[src/rtl/int_ctrl_pkg.sv]
// Shared constants for the interrupt controller: bus width, register offsets
// and the request FSM state encoding.
package int_ctrl_pkg;

    localparam int ARCH_WIDTH = 32;

    localparam logic [ARCH_WIDTH-1:0] INTC_BASE_ADDR = 32'h0000_F040;

    localparam logic [1:0] INTC_PEND = 2'd0;
    localparam logic [1:0] INTC_MASK = 2'd1;
    localparam logic [1:0] INTC_MODE = 2'd2;
    localparam logic [1:0] INTC_VEC  = 2'd3;

    typedef enum logic [1:0] {
        ST_IDLE    = 2'd0,
        ST_REQ     = 2'd1,
        ST_SERVICE = 2'd2
    } intc_state_e;

endpackage

[src/rtl/int_ctrl_if.sv]
// Register bus, request lines and CPU handshake between the IO side and the
// interrupt controller.
interface int_ctrl_if #(
    parameter int N_SRC = 8
);
    import int_ctrl_pkg::*;

    logic [N_SRC-1:0]      src;
    logic [1:0]            addr;
    logic                  we;
    logic [ARCH_WIDTH-1:0] wd;
    logic [ARCH_WIDTH-1:0] rd;
    logic                  irq;
    logic                  int_ack;

    modport master (
        output src, addr, we, wd, int_ack,
        input  rd, irq
    );

    modport slave (
        input  src, addr, we, wd, int_ack,
        output rd, irq
    );

endinterface

[src/rtl/int_prio_enc.sv]
// Lowest-index-wins priority encoder; valid is low when no request is set,
// in which case vec reads 0.
module int_prio_enc #(
    parameter int N_SRC = 8,
    parameter int VEC_W = 5
) (
    input  logic [N_SRC-1:0] req,
    output logic [VEC_W-1:0] vec,
    output logic             valid
);

    always_comb begin
        vec   = '0;
        valid = 1'b0;
        // Scan downward so the lowest set index is the last one written.
        for (int i = N_SRC - 1; i >= 0; i--) begin
            if (req[i]) begin
                vec   = VEC_W'(i);
                valid = 1'b1;
            end
        end
    end

endmodule

[src/rtl/int_ctrl.sv]
// Programmable interrupt controller: pending/mask/mode registers, a single
// registered irq to the CPU and an in-service vector cleared by EOI.
//
// state      | meaning
// ST_IDLE    | irq low, waiting for an enabled pending source
// ST_REQ     | irq high, waiting for int_ack (drops back if nothing enabled)
// ST_SERVICE | irq low, vector latched, waiting for EOI write
module int_ctrl
    import int_ctrl_pkg::*;
#(
    parameter int N_SRC = 8,
    parameter int VEC_W = 5
) (
    input  logic         clk,
    input  logic         rst,
    int_ctrl_if.slave    bus
);

    logic [N_SRC-1:0] pend, mask, mode, src_q;
    logic [N_SRC-1:0] enabled, pend_next, w1c, ack_clr, edge_set, edge_next;
    logic [N_SRC-1:0] wd_lo;
    logic [VEC_W-1:0] winner, vec;
    logic             any, in_svc, irq_r;
    logic             wr_pend, wr_mask, wr_mode, eoi, take;
    intc_state_e      state;

    assign wd_lo   = bus.wd[N_SRC-1:0];
    assign wr_pend = bus.we && (bus.addr == INTC_PEND);
    assign wr_mask = bus.we && (bus.addr == INTC_MASK);
    assign wr_mode = bus.we && (bus.addr == INTC_MODE);
    assign eoi     = bus.we && (bus.addr == INTC_VEC);
    assign take    = (state == ST_REQ) && bus.int_ack;
    assign enabled = pend & mask;

    int_prio_enc #(
        .N_SRC (N_SRC),
        .VEC_W (VEC_W)
    ) u_prio (
        .req   (enabled),
        .vec   (winner),
        .valid (any)
    );

    always_comb begin
        w1c       = wr_pend ? wd_lo : '0;
        ack_clr   = (take && any) ? (N_SRC'(1) << winner) : '0;
        edge_set  = bus.src & ~src_q;
        // A fresh edge beats any clear landing in the same cycle.
        edge_next = (pend & ~(w1c | ack_clr)) | edge_set;
        if (wr_mode) begin
            pend_next = bus.src & ~wd_lo;
        end else begin
            pend_next = (edge_next & mode) | (bus.src & ~mode);
        end
    end

    always_ff @(posedge clk) begin
        if (rst) begin
            pend  <= '0;
            mask  <= '0;
            mode  <= '0;
            src_q <= '0;
        end else begin
            pend  <= pend_next;
            src_q <= bus.src;
            if (wr_mask) mask <= wd_lo;
            if (wr_mode) mode <= wd_lo;
        end
    end

    always_ff @(posedge clk) begin
        if (rst) begin
            state  <= ST_IDLE;
            irq_r  <= 1'b0;
            vec    <= '0;
            in_svc <= 1'b0;
        end else begin
            case (state)
                ST_IDLE: begin
                    if (any) begin
                        state <= ST_REQ;
                        irq_r <= 1'b1;
                    end
                end
                ST_REQ: begin
                    if (bus.int_ack) begin
                        // With nothing enabled the encoder yields 0: a spurious ack.
                        vec    <= winner;
                        in_svc <= 1'b1;
                        state  <= ST_SERVICE;
                        irq_r  <= 1'b0;
                    end else if (!any) begin
                        state <= ST_IDLE;
                        irq_r <= 1'b0;
                    end
                end
                ST_SERVICE: begin
                    if (eoi) begin
                        in_svc <= 1'b0;
                        state  <= ST_IDLE;
                    end
                end
                default: begin
                    state <= ST_IDLE;
                    irq_r <= 1'b0;
                end
            endcase
        end
    end

    always_comb begin
        bus.rd = '0;
        case (bus.addr)
            INTC_PEND: bus.rd[N_SRC-1:0] = pend;
            INTC_MASK: bus.rd[N_SRC-1:0] = mask;
            INTC_MODE: bus.rd[N_SRC-1:0] = mode;
            INTC_VEC: begin
                bus.rd[ARCH_WIDTH-1] = in_svc;
                bus.rd[VEC_W-1:0]    = vec;
            end
            default: bus.rd = '0;
        endcase
    end

    assign bus.irq = irq_r;

endmodule

[src/flat_wrapper.sv]
// flat-port wrapper written by rule: the top's interface ports become plain ports
module int_ctrl_flat import int_ctrl_pkg::*;
#(
    parameter int N_SRC = 8,
    parameter int VEC_W = 5
)
  (clk, rst, bus_src, bus_addr, bus_we, bus_wd, bus_int_ack, bus_rd, bus_irq);
  int_ctrl_if #(.N_SRC(N_SRC)) bus_i ();
  input  logic clk;
  input  logic rst;
  input wire logic [$bits(bus_i.src)-1:0] bus_src;
  input wire logic [$bits(bus_i.addr)-1:0] bus_addr;
  input wire logic [$bits(bus_i.we)-1:0] bus_we;
  input wire logic [$bits(bus_i.wd)-1:0] bus_wd;
  input wire logic [$bits(bus_i.int_ack)-1:0] bus_int_ack;
  output wire logic [$bits(bus_i.rd)-1:0] bus_rd;
  output wire logic [$bits(bus_i.irq)-1:0] bus_irq;
  assign bus_i.src = bus_src;
  assign bus_i.addr = bus_addr;
  assign bus_i.we = bus_we;
  assign bus_i.wd = bus_wd;
  assign bus_i.int_ack = bus_int_ack;
  assign bus_rd = bus_i.rd;
  assign bus_irq = bus_i.irq;
  int_ctrl #(.N_SRC(N_SRC), .VEC_W(VEC_W)) u_core (.clk(clk), .rst(rst), .bus(bus_i));
endmodule
[config.mk]
export PLATFORM = ihp-sg13g2
export DESIGN_NAME = int_ctrl_flat
export DESIGN_NICKNAME = d
export VERILOG_FILES = /design/src/rtl/int_ctrl_pkg.sv /design/src/rtl/int_ctrl_if.sv /design/src/rtl/int_prio_enc.sv /design/src/rtl/int_ctrl.sv /design/src/flat_wrapper.sv
export SDC_FILE = /design/constraint.sdc
export NUM_CORES = 1
export LEC_CHECK = 0
export BUFFER_PORTS_ARGS = -buffer_cell sg13g2_buf_2
export CAP_MARGIN = 20
export CELL_PAD_IN_SITES_DETAIL_PLACEMENT = 1
export CELL_PAD_IN_SITES_GLOBAL_PLACEMENT = 2
export CORE_UTILIZATION = 34
export DETAILED_ROUTE_END_ITERATION = 10
export MAX_ROUTING_LAYER = Metal4
export PLACE_DENSITY = 0.88
export SLEW_MARGIN = 20
export SYNTH_ARGS = -nofsm -noshare
export SYNTH_HDL_FRONTEND = slang
export SYNTH_SLANG_ARGS = --single-unit
export TNS_END_PERCENT = 20
[constraint.sdc]
create_clock -name clk -period 2.83 [get_ports clk]
set_input_delay 0.283 -clock clk [delete_from_list [all_inputs] [get_ports clk]]
set_output_delay 0.283 -clock clk [all_outputs]
set_load 0.02 [all_outputs]
* Word-level counts from Yosys, hierarchy flattened
Cells that the tools add are included.
Word-level totals: bits of input ports 46, output and inout port bits 33, bits in registers 41, word-level logic and storage cells 79
Operators by class: bitwise logic cells 14, eq/ne operators 9, shift-type cells 1, muxes and demuxes 34, reductions and logical operators 13
Operators with widths (number):
- AND 8 bit | 6
- two-way mux 5 bit | 7
- NOT 8 bit | 4
- two-way mux 8 bit | 3
- OR 8 bit | 3
- case mux 5 bit (4 select lines) | 1
- two-way mux 1 bit | 14
- case mux 3 bit (3 select lines) | 1
- AND reduction 3 bit | 3
- two-way mux 2 bit | 4
- << shifter 1 x 5 -> 8 bit (first input constant) | 1
- equality test 2 bit (second input constant) | 3
- logical AND 1 bit | 6
- case mux 2 bit (3 select lines) | 1
- equality test 2 x 1 -> 1 bit (second input constant) | 2
- zero test 2 bit | 2
- != test 2 x 1 -> 1 bit (second input constant) | 2
- two-way mux 3 bit | 1
- != test 3 bit (second input constant) | 1
- case mux 1 bit (3 select lines) | 1
- != test 2 bit (second input constant) | 1
- case mux 1 bit (2 select lines) | 1
- AND reduction 2 bit | 1
- nonzero test 2 bit | 1
- NOT 1 bit | 1

* Depth between registers and ports, before layout
Gate-level depths: netlist of the first run.
depth after elaboration 18, depth in mapped cells 7, depth with buffers taken out 5

* Cells and area by module
Synthesis of the first run repeated with hierarchy kept, for this count alone.
Second synthesis, totals: cells, all modules 269, area total of the unflattened synthesis 4301.9 sq um
By module, submodules not included:
- int_ctrl | times used 1, area an instance 4125.9 sq um, sequential area each 2008.5 sq um, cells each 250
- int_prio_enc | times used 1, area an instance 176.0 sq um, sequential area each 0.0 sq um, cells each 19

* Least setup slack after synthesis of the first run
OpenSTA, ideal clock, no wires.
path type input to output, start input port bus_addr[0], end output port bus_rd[5], setup slack 1705 ps, arrival time 842 ps, stages 5, required time 2547 ps, buffers on the path 2, path through buf_8 buf_1 and2_1 a21oi_1 o21ai_1
Between the ends: word-level cells in the longest chain between the ends 2
Ends and longest elaborated chain:
- from (decl) | line flat_wrapper.sv:12 | input wire logic [$bits(bus_i.addr)-1:0] bus_addr;
- equality test 2 bit (tied with other cells) | line int_ctrl.sv:113 | case (bus.addr)
- case mux 3 bit (3 select lines) (*) | line int_ctrl.sv:113
- to (decl) | line flat_wrapper.sv:16 | output wire logic [$bits(bus_i.rd)-1:0] bus_rd;
Mark *: on every way between the ends. The rest lies on a longest branch, timed or not.

* Worst setup path after layout of the first run
start input port bus_addr[1], end register u_core.pend[4]
Between the ends: word-level cells in the longest chain between the ends 10
Ends and longest elaborated chain:
- zero test 2 bit | line int_ctrl.sv:28 | assign wr_pend = bus.we && (bus.addr == INTC_PEND);
- logical AND 1 bit | line int_ctrl.sv:28
- two-way mux 8 bit | line int_ctrl.sv:45 | w1c = wr_pend ? wd_lo : '0;
- OR 8 bit | line int_ctrl.sv:49 | edge_next = (pend & ~(w1c | ack_clr)) | edge_set;
- NOT 8 bit | line int_ctrl.sv:49
- AND 8 bit | line int_ctrl.sv:49
- OR 8 bit | line int_ctrl.sv:49
- AND 8 bit | line int_ctrl.sv:53 | pend_next = (edge_next & mode) | (bus.src & ~mode);
- OR 8 bit | line int_ctrl.sv:53
- two-way mux 8 bit (*) | line int_ctrl.sv:50 | if (wr_mode) begin
- to (signal assigned) | line int_ctrl.sv:64 | pend <= pend_next;
- to (decl) | line int_ctrl.sv:19 | logic [N_SRC-1:0] pend, mask, mode, src_q;
Marked as above. A chain may end at the register's enable or synchronous reset.

==> results of run 1 <==
==> power by group through the flow <==
stage                     sequential, uW  clock [uW]  combinational [uW]
final                                783         246                98.5
after global routing                 783         278                 110
after CTS                            782         257                97.6
after detailed placement             791           0                97.2
after global placement               791           0                95.8
after floorplan                      787           0                72.8
==> critical path, stage by stage <==
cell	delay [ps]
buf_2	110
nor2b_2	150
and2_1	180
buf_1	200
nor2_1	240
nand4_1	180
o21ai_1	110
==> worst min-delay path by stage <==
stage / endpoint / slack [ps]
final: u_core.src_q[1]$_SDFF_PP0_ / 210
after global routing: u_core.src_q[0]$_SDFF_PP0_ / 180
after CTS: u_core.src_q[0]$_SDFF_PP0_ / 200
after detailed placement: u_core.vec[2]$_SDFFE_PP0P_ / 290
after global placement: u_core.vec[2]$_SDFFE_PP0P_ / 280
after floorplan: u_core.vec[1]$_SDFFE_PP0P_ / 270
==> cell usage in the layout (no fill, tap or decap) <==
| cell | instances |
|---|---|
| a21o_1 | 2 |
| a21oi_1 | 29 |
| a21oi_2 | 1 |
| a22oi_1 | 11 |
| and2_1 | 12 |
| and3_1 | 1 |
| buf_1 | 10 |
| buf_2 | 31 |
| buf_4 | 9 |
| dfrbpq_1 | 39 |
| inv_1 | 4 |
| mux4_1 | 3 |
| nand2_1 | 53 |
| nand2_2 | 2 |
| nand2b_1 | 5 |
| nand3_1 | 16 |
| nand3b_1 | 3 |
| nand4_1 | 6 |
| nor2_1 | 8 |
| nor2b_1 | 11 |
| nor2b_2 | 1 |
| nor3_1 | 1 |
| nor3_2 | 2 |
| o21ai_1 | 15 |
| or2_1 | 2 |
| or4_1 | 1 |
| tiehi | 39 |
| tielo | 23 |
==> cell usage after synthesis, types with 5 or more instances <==
library cell   n
a21oi_1       29
a22oi_1       11
and2_1        12
buf_1         30
dfrbpq_1      39
nand2_1       53
nand2b_1       5
nand3_1       16
nand4_1        6
nor2_1         8
nor2b_1       11
o21ai_1       15
==> flip-flops by register name (all words and copies together) (netlist names) <==
signal / count
u_core.mask: 8
u_core.mode: 8
u_core.pend: 8
u_core.src_q: 8
u_core.vec: 3
u_core.state: 2
u_core.bus.irq: 1
u_core.in_svc: 1
==> routing by layer <==
layer | vias to the layer above | track usage | part of all wire
Metal1 | 1004 | - | -
Metal2 | 825 | 0.161 | 0.57
Metal3 | 24 | 0.0895 | 0.42
Metal4 | 0 | 0 | 0.0099
Metal5 | - | - | 0
==> cell type report <==
class	instances	area [um2]
fillers	861	6770
flip-flops and latches	39	1910
multi-input cells	185	1740
tie cells	62	450
repair buffers	41	354
clock buffers	9	131
inverters	3	16.3
clock inverters	1	5.44
==> cell families after synthesis <==
group,synth area share
AND/OR/NAND/NOR,0.269
AO/OA/AOI/OAI,0.141
flip-flops,0.481
buffers and inverters,0.0768
multiplexers,0.0288
other,0.00366
==> per-stage QoR <==
step	util	power [uW]	setup WS (ps)
finish	0.405	1130	1480
global route	0.405	1170	1390
CTS	0.405	1140	1480
detailed placement	0.393	888	1240
global placement	0.393	886	1280
floorplan	-	860	1700
==> reports/qor.yml, run 1 <==
status: "finished clean"
antenna_found_initial: 0
drtAntennaViolNets: 0
track_usage: 0.0839
diodes: 0
drv_fanout: 0
nets: 387
tightestPinTransition_ps: 437
min_from: "bus_src[1]"
p_int_uw: 922
root_buffer: "buf_4"
setup_viol_count_final: 0
irDropWorstVdd_mv: 1.68
place_hpwl_um: 6700
dp.cells: 330
worstRegToRegCells: 5
start_util: 0.349
worstSetupEndpointType: "flip-flop"
clock_sinks: 39
slew_violations: 0
ios: 79
synth.largest_area_cell: "dfrbpq_1"
critPathMaxFanout: 8
fin_crit_ps: 1350
drc: 0
wl_metal4_um: 87
synth_area_um2: 3970
clk_latency_ps: 230
area_growth_pct: 16.0
routedWlPerCell_um: 25.8
cts_buffers: 9
reg2reg_from: "u_core.pend[2]$_SDFF_PP0_"
synth_ff_type: "dfrbpq_1"
p_leak_uw: 0.402
synth_cell_types: 29
regToRegEndpoint: "u_core.pend[5]$_SDFF_PP0_"
die_area_um2: 20500
vias: 1853
postCtsResizedCells: 0
worstSetupStartpoint: "bus_addr[1]"
clockPowerShare: 0.218
fmax_ghz: 0.740
cts_hold_buf: 0
setup_tns_ps: 0
worstSetupEndpoint: "u_core.pend[4]$_SDFF_PP0_"
switching_share: 0.182
rsz0062_at_grt: "no"
placed_cell_area_um2: 4470
first_global_vias: 2028
taps: 0
hold_class: "primary input to flip-flop"
hold_viol_final: 0
gp_congestion: 0.574
dr.pass1.iters: 5
fp.dieW_um: 143
synth_seq_area_share: 0.481
dr_wl_metal3_um: 3730
synth_seq_cells: 39
relSlewSlack: 0.826
drive_above_1_share: 0.135
grt_overflow: 0
combPwrFrac: 0.087
clock_path_buffers: 2
synth_area_leaders: "dfrbpq_1 (48%), nand2_1 (9.7%), a21oi_1 (6.6%), buf_1 (5.5%), nand3_1 (3.7%)"
p_sw_uw: 205
cts_tree: "built"
finalCritPeriodShare: 0.478
via_per_inst: 5.45
netlist.area_leader.share: 0.481
io_buffer_count: 31
wirelength_um: 8790
synthesis.yosys.warnings: 1
start_kind: "primary input"
clk_pin_slew_ps: 40
finClkSkew_ps: 6.29
drtIter0Drc: 126
wl_metal2_um: 4970
cp.arrival_ps: 1460
fp.dieH_um: 143
postCtsSetupRepairBufs: 0
final_area_um2: 4610
grt_max_degree: 9
reg2reg_slack_ps: 1670
critPathRequiredTime_ps: 2930
maxCapViolCount: 0
pwr-share-seq: 0.694
synth_cells: 263
core_um2: 11400
fp-row-count: 28
hold_depth: 2
synth_area_per_cell_um2: 15.1
ctsHtreeMaxLevel: 3
powerDensity_nw_per_um2: 245
worst-setup-path-type: "primary input to flip-flop"
grt_pass1_wl_um: 13400
stdcell_count: 340
hold_ws_ps: 208
No activity file was read; power rests on OpenSTA's default activity.
==> run 2: changes to the inputs <==
--- a/config.mk
+++ b/config.mk
@@ -5,14 +5,15 @@
 export SDC_FILE = /design/constraint.sdc
 export NUM_CORES = 1
 export LEC_CHECK = 0
+export ABC_AREA = 1
 export BUFFER_PORTS_ARGS = -buffer_cell sg13g2_buf_2
 export CAP_MARGIN = 20
 export CELL_PAD_IN_SITES_DETAIL_PLACEMENT = 1
 export CELL_PAD_IN_SITES_GLOBAL_PLACEMENT = 2
-export CORE_UTILIZATION = 34
+export CORE_UTILIZATION = 31
 export DETAILED_ROUTE_END_ITERATION = 10
 export MAX_ROUTING_LAYER = Metal4
-export PLACE_DENSITY = 0.88
+export PLACE_DENSITY = 0.83
 export SLEW_MARGIN = 20
 export SYNTH_ARGS = -nofsm -noshare
 export SYNTH_HDL_FRONTEND = slang
==> constraint.sdc (replaced) <==
create_clock -name clk -period 1.4 [get_ports clk]
set_input_delay 0.14 -clock clk [delete_from_list [all_inputs] [get_ports clk]]
set_output_delay 0.14 -clock clk [all_outputs]
set_load 0.02 [all_outputs]
==> run 2 against run 1 <==
  * Register-to-register slack worse by 1500 ps
  * First-iteration DRC count is 21% lower
  * Critical path depth is 2 higher
  * Final cell count is 16% higher
  * Highest routed layer unchanged
  * Setup slack worse by 1300 ps
  * Total power is 110% higher
  * Non-clock buffer count is 5 higher
==> reports/qor.yml, run 2 <==
synth_cells: 307  # +17%
clock_path_buffers: 2  # unchanged
postCtsResizedCells: 0  # unchanged
ios: 79  # unchanged
worstPathCellList: "inv_4, nor3_2, inv_4, nor3_2, nand3_1, nand2_1, nand2_1, nand2_1, nand2_1"
clk_pin_slew_ps: 40  # about the same
place_hpwl_um: 7540  # +13%
clock_sinks: 39  # unchanged
wirelength_um: 9520  # +8.3%
synth_seq_area_share: 0.467  # -0.0139
routedWlPerCell_um: 24.2  # -6.5%
rsz0062_at_grt: "no"
cts_buffers: 9  # unchanged
track_usage: 0.0820  # -0.00193
drc: 0  # unchanged
synth_area_leaders: "dfrbpq_1 (47%), nand2_1 (9.8%), a21oi_1 (6.9%), o21ai_1 (6.7%), inv_1 (5.6%)"
cp_common_cell: "nand2_1"
grt_overflow: 0  # unchanged
synth_seq_cells: 39  # unchanged
worstSetupEndpointType: "flip-flop"
final_area_um2: 4840  # +5.0%
clk_latency_ps: 230  # about the same
status: "finished clean"
postCtsSetupRepairBufs: 0  # unchanged
cts_tree: "built"
relSlewSlack: 0.895  # +0.0690
maxCapViolCount: 0  # unchanged
cts_hold_buf: 0  # unchanged
final_common_cell: "nand2_1"
first_global_vias: 2195  # +8.2%
gp_congestion: 0.570  # -0.63%
hold_class: "primary input to flip-flop"
grt_pass1_wl_um: 14400  # +6.8%
die_area_um2: 22400  # +9.7%
fp.dieH_um: 150  # +4.7%
slowest_delay_ps: 240  # about the same
vias: 2010  # +8.5%
worst-setup-path-type: "flip-flop to flip-flop"
diodes: 0  # unchanged
slew_violations: 0  # unchanged
synthesis.yosys.warnings: 1  # unchanged
setup_viol_count_final: 0  # unchanged
crit_cells: 9  # +2
utilization: 0.373  # -0.0314
synth.largest_area_cell: "dfrbpq_1"
irDropWorstVdd_mv: 5.06  # +200%
start_util: 0.316  # -0.0333
cp_num_buf_inv: 2  # unchanged
nets: 441  # +14%
synth_area_um2: 4090  # +3.0%
synth_area_per_cell_um2: 13.3  # -12%
io_buffer_count: 31  # unchanged
setup_tns_ps: 0  # unchanged
start_kind: "flip-flop"
synth_ff_type: "dfrbpq_1"
taps: 0  # unchanged
powerDensity_nw_per_um2: 487  # +99%
drv_fanout: 0  # unchanged
critPathSlowestCell: "dfrbpq_1"
grt_max_degree: 9  # unchanged
dp.cells: 384  # +16%
critPathRequiredTime_ps: 1520  # -1410 ps
drive_above_1_share: 0.150  # +0.0145
netlist.area_leader.share: 0.467  # -0.0139
hold_viol_final: 0  # unchanged
fp-row-count: 30  # +7.1%
worstRegToRegCells: 9  # +4
tightestPinTransition_ps: 264  # -173 ps
fmax_ghz: 0.805
core_um2: 13000  # +14%
placed_cell_area_um2: 4700  # +5.2%
fp.dieW_um: 150  # +4.7%
antenna_found_initial: 0  # unchanged
via_per_inst: 5.10  # -6.4%
critical_path.top_delay_family: "simple AND/OR/NAND/NOR gates"
drtIter0Drc: 99  # -21%
area_growth_pct: 18.3
ys_top_cells_by_count: "nand2_1 (55), inv_1 (42), dfrbpq_1 (39), a21oi_1 (31), o21ai_1 (30)"
hold_depth: 2  # unchanged
synth_cell_types: 22  # -24%
root_buffer: "buf_4"
fin_crit_ps: 1240
finalCritPeriodShare: 0.888
critPathMaxFanout: 5  # -3
layout_common_cells: "nand2_1 (55), inv_1 (43), dfrbpq_1 (39), tiehi (39), buf_2 (32)"
ctsHtreeMaxLevel: 3  # unchanged
drtAntennaViolNets: 0  # unchanged
dr.pass1.iters: 4  # -1
cp.arrival_ps: 1360  # -100 ps
p_leak_uw: 0.484  # +20%
finClkSkew_ps: 6.10  # -0.194 ps
synth_most_common_cell: "nand2_1"
stdcell_count: 394  # +16%
## run 2: through the flow
step	hold slack, ps	worst slack (ps)	power [uW]
4_1_cts	68.4	155	2370
2_1_floorplan	240	382	1790
6_report	76.9	157	2360
3_5_place_dp	296	152	1880
5_1_grt	57.2	26.6	2450
3_3_place_gp	291	223	1870
## run 2: cells by family (layout without fill, tap and decap cells)
family | Yosys count | in the layout | share of synthesized area
compound gates | 68 | 68 | 0.155
buf+inv | 73 | 100 | 0.114
flops | 39 | 39 | 0.467
other cells | 2 | 62 | 0.00355
simple gates | 125 | 125 | 0.261
## run 2: per-layer routing
layer | part of all wire | wire (um) | vias to the layer above | track usage
Metal1 | - | - | 1120 | -
Metal2 | 0.54 | 5180 | 886 | 0.150
Metal5 | 0 | 0 | - | -
Metal4 | 0.0061 | 58 | 0 | 0
Metal3 | 0.45 | 4280 | 4 | 0.0930
## run 2: worst paths after layout
| check | endpoint | startpoint | slack (ps) |
|---|---|---|---|
| hold reg to reg | u_core.in_svc$_SDFFE_PP0P_ | u_core.in_svc$_SDFFE_PP0P_ | 300 |
| setup reg to reg | u_core.pend[6]$_SDFF_PP0_ | u_core.state[0]$_SDFFE_PP0P_ | 160 |
| hold / removal | u_core.src_q[6]$_SDFF_PP0_ | bus_src[6] | 80 |
| setup / recovery | u_core.pend[6]$_SDFF_PP0_ | u_core.state[0]$_SDFFE_PP0P_ | 160 |
## run 2: where the power goes
part | switching, uW | internal (uW)
clock network | 258 | 238
registers | 25.4 | 1580
logic | 178 | 78.9
total | 461 | 1890
## run 2: cell type report
class | count | area (um2)
clock buffer | 9 | 131
multi-input combinational | 193 | 1700
sequential | 39 | 1910
inverter | 44 | 250
timing repair buffer | 46 | 392
clock inverter | 1 | 5.44
tie | 62 | 450
fill | 986 | 8120
==> run 3: changes to the inputs <==
--- a/config.mk
+++ b/config.mk
@@ -14,6 +14,7 @@
 export DETAILED_ROUTE_END_ITERATION = 10
 export MAX_ROUTING_LAYER = Metal4
 export PLACE_DENSITY = 0.83
+export RECOVER_POWER = 25
 export SLEW_MARGIN = 20
 export SYNTH_ARGS = -nofsm -noshare
 export SYNTH_HDL_FRONTEND = slang
==> run 3 against run 2 <==
  * Critical path depth did not move
  * Fmax rose by 0.27%
  * Sequential cell count did not move
  * Design area fell by 0.23%
  * Worst hold slack barely moved
  * Critical endpoint unchanged
  * Largest cell class unchanged
==> reports/qor.yml, run 3 (synthesis gave the netlist of run 2 again) <==
status: "finished clean"
register_area_um2: 1910  # unchanged
start_util: 0.316  # unchanged
finalCritPeriodShare: 0.885  # -0.00241
p_leak_uw: 0.485  # +0.12%
cts_hold_buf: 0  # unchanged
die_area_um2: 22400  # unchanged
clk_latency_ps: 230  # about the same
worst-setup-path-type: "flip-flop to flip-flop"
fp.dieW_um: 150  # unchanged
cp.arrival_ps: 1360  # about the same
relSlewSlack: 0.896  # +0.00140
grt_max_degree: 9  # unchanged
utilization: 0.373  # -0.000840
multiInputGateArea_um2: 1690  # -0.43%
io_buffer_count: 31  # unchanged
drtIter0Drc: 98  # -1.0%
clock_path_buffers: 2  # unchanged
cts_buffers: 9  # unchanged
fmax_ghz: 0.807  # +0.27%
area_growth_pct: 18.1
fin_crit_ps: 1240  # -3.37 ps
maxCapViolCount: 0  # unchanged
hold_class: "primary input to flip-flop"
postCtsSetupRepairBufs: 0  # unchanged
setup_viol_count_final: 0  # unchanged
placed_cell_area_um2: 4700  # unchanged
slew_violations: 0  # unchanged
tightestPinTransition_ps: 261  # -3.52 ps
fp-row-count: 30  # unchanged
critPathMaxFanout: 5  # unchanged
root_buffer: "buf_4"
drv_fanout: 0  # unchanged
vias: 2013  # +0.15%
drtAntennaViolNets: 0  # unchanged
gp_congestion: 0.570  # unchanged
drive_above_1_share: 0.142  # -0.00761
grt_use_metal3: 0.0930  # unchanged
grt_use_metal4: 0  # unchanged
place_hpwl_um: 7540  # unchanged
layout_common_cells: "nand2_1 (55), inv_1 (43), dfrbpq_1 (39), tiehi (39), a21oi_1 (31)"
dr.pass1.iters: 4  # unchanged
rsz0062_at_grt: "no"
worstSetupEndpointType: "flip-flop"
stdcell_count: 394  # unchanged
hold_viol_final: 0  # unchanged
cts_tree: "built"
first_global_vias: 2195  # unchanged
critPathRequiredTime_ps: 1520  # about the same
track_usage: 0.0820  # unchanged
via_per_inst: 5.11  # +0.15%
clk_pin_slew_ps: 40  # about the same
core_um2: 13000  # unchanged
fill_cells: 986  # unchanged
hold_ws_ps: 76.9  # -0.0314 ps
postCtsResizedCells: 0  # unchanged
wirelength_um: 9540  # +0.20%
grt_use_metal2: 0.150  # unchanged
powerDensity_nw_per_um2: 488  # +0.20%
clock_sinks: 39  # unchanged
setup_tns_ps: 0  # unchanged
irDropWorstVdd_mv: 5.23  # +3.4%
nets: 441  # unchanged
final_area_um2: 4830  # -0.23%
final_common_cell: "nand2_1"
dp.cells: 384  # unchanged
grt_pass1_wl_um: 14400  # unchanged
diodes: 0  # unchanged
grt_busiest_layer: "Metal2"
antenna_found_initial: 0  # unchanged
taps: 0  # unchanged
fp.dieH_um: 150  # unchanged
finClkSkew_ps: 6.11  # +0.0161 ps
start_kind: "flip-flop"
drc: 0  # unchanged
grt_overflow: 0  # unchanged
routedWlPerCell_um: 24.2  # +0.20%
ios: 79  # unchanged
ctsHtreeMaxLevel: 3  # unchanged
==> run 3: cell types whose count changed in the layout (fill, tap and decap cells not counted) <==
cell,change
buf_1,+2
nor3_1,+1
buf_2,-2
nor3_2,-1
==> run 3: cell type report <==
class	count	area share
repair buffers	46	0.0805
clock buffers	9	0.0271
clock inverters	1	0.00113
flip-flops and latches	39	0.396
multi-input cells	193	0.350
tie cells	62	0.0932
inverters	44	0.0519
==> run 3: path summary, 6_finish.rpt <==
path / startpoint / to / slack [ps] / depth (start not counted)
min: bus_src[6] / u_core.src_q[6]$_SDFF_PP0_ / 80 / 2
min reg2reg: u_core.in_svc$_SDFFE_PP0P_ / u_core.in_svc$_SDFFE_PP0P_ / 300 / 2
max: u_core.state[0]$_SDFFE_PP0P_ / u_core.pend[6]$_SDFF_PP0_ / 160 / 9
max reg2reg: u_core.state[0]$_SDFFE_PP0P_ / u_core.pend[6]$_SDFF_PP0_ / 160 / 9
==> run 3: power by group <==
group          switching [uW]  internal, uW
Clock                     258           238
Sequential               25.4          1580
Combinational             178          78.1
==> run 3: routing by layer <==
layer   part of all wire  wire length (um)
Metal5                 0                 0
Metal4            0.0061                58
Metal2              0.54              5170
Metal3              0.45              4300
==> run 3: critical path, cell delays in order (launching register included) <==
cell and delay (ps):
dfrbpq_1 240, inv_4 40, nor3_2 230, inv_4 90
nor3_2 160, nand3_1 150, nand2_1 60, nand2_1 60
nand2_1 40, nand2_1 50
==> run 3: through the flow <==
stage | power (uW) | setup WS (ps)
after floorplan | 1790 | 382
after global placement | 1870 | 223
after detailed placement | 1880 | 152
after CTS | 2370 | 155
after global routing | 2450 | 26.6
final | 2360 | 161
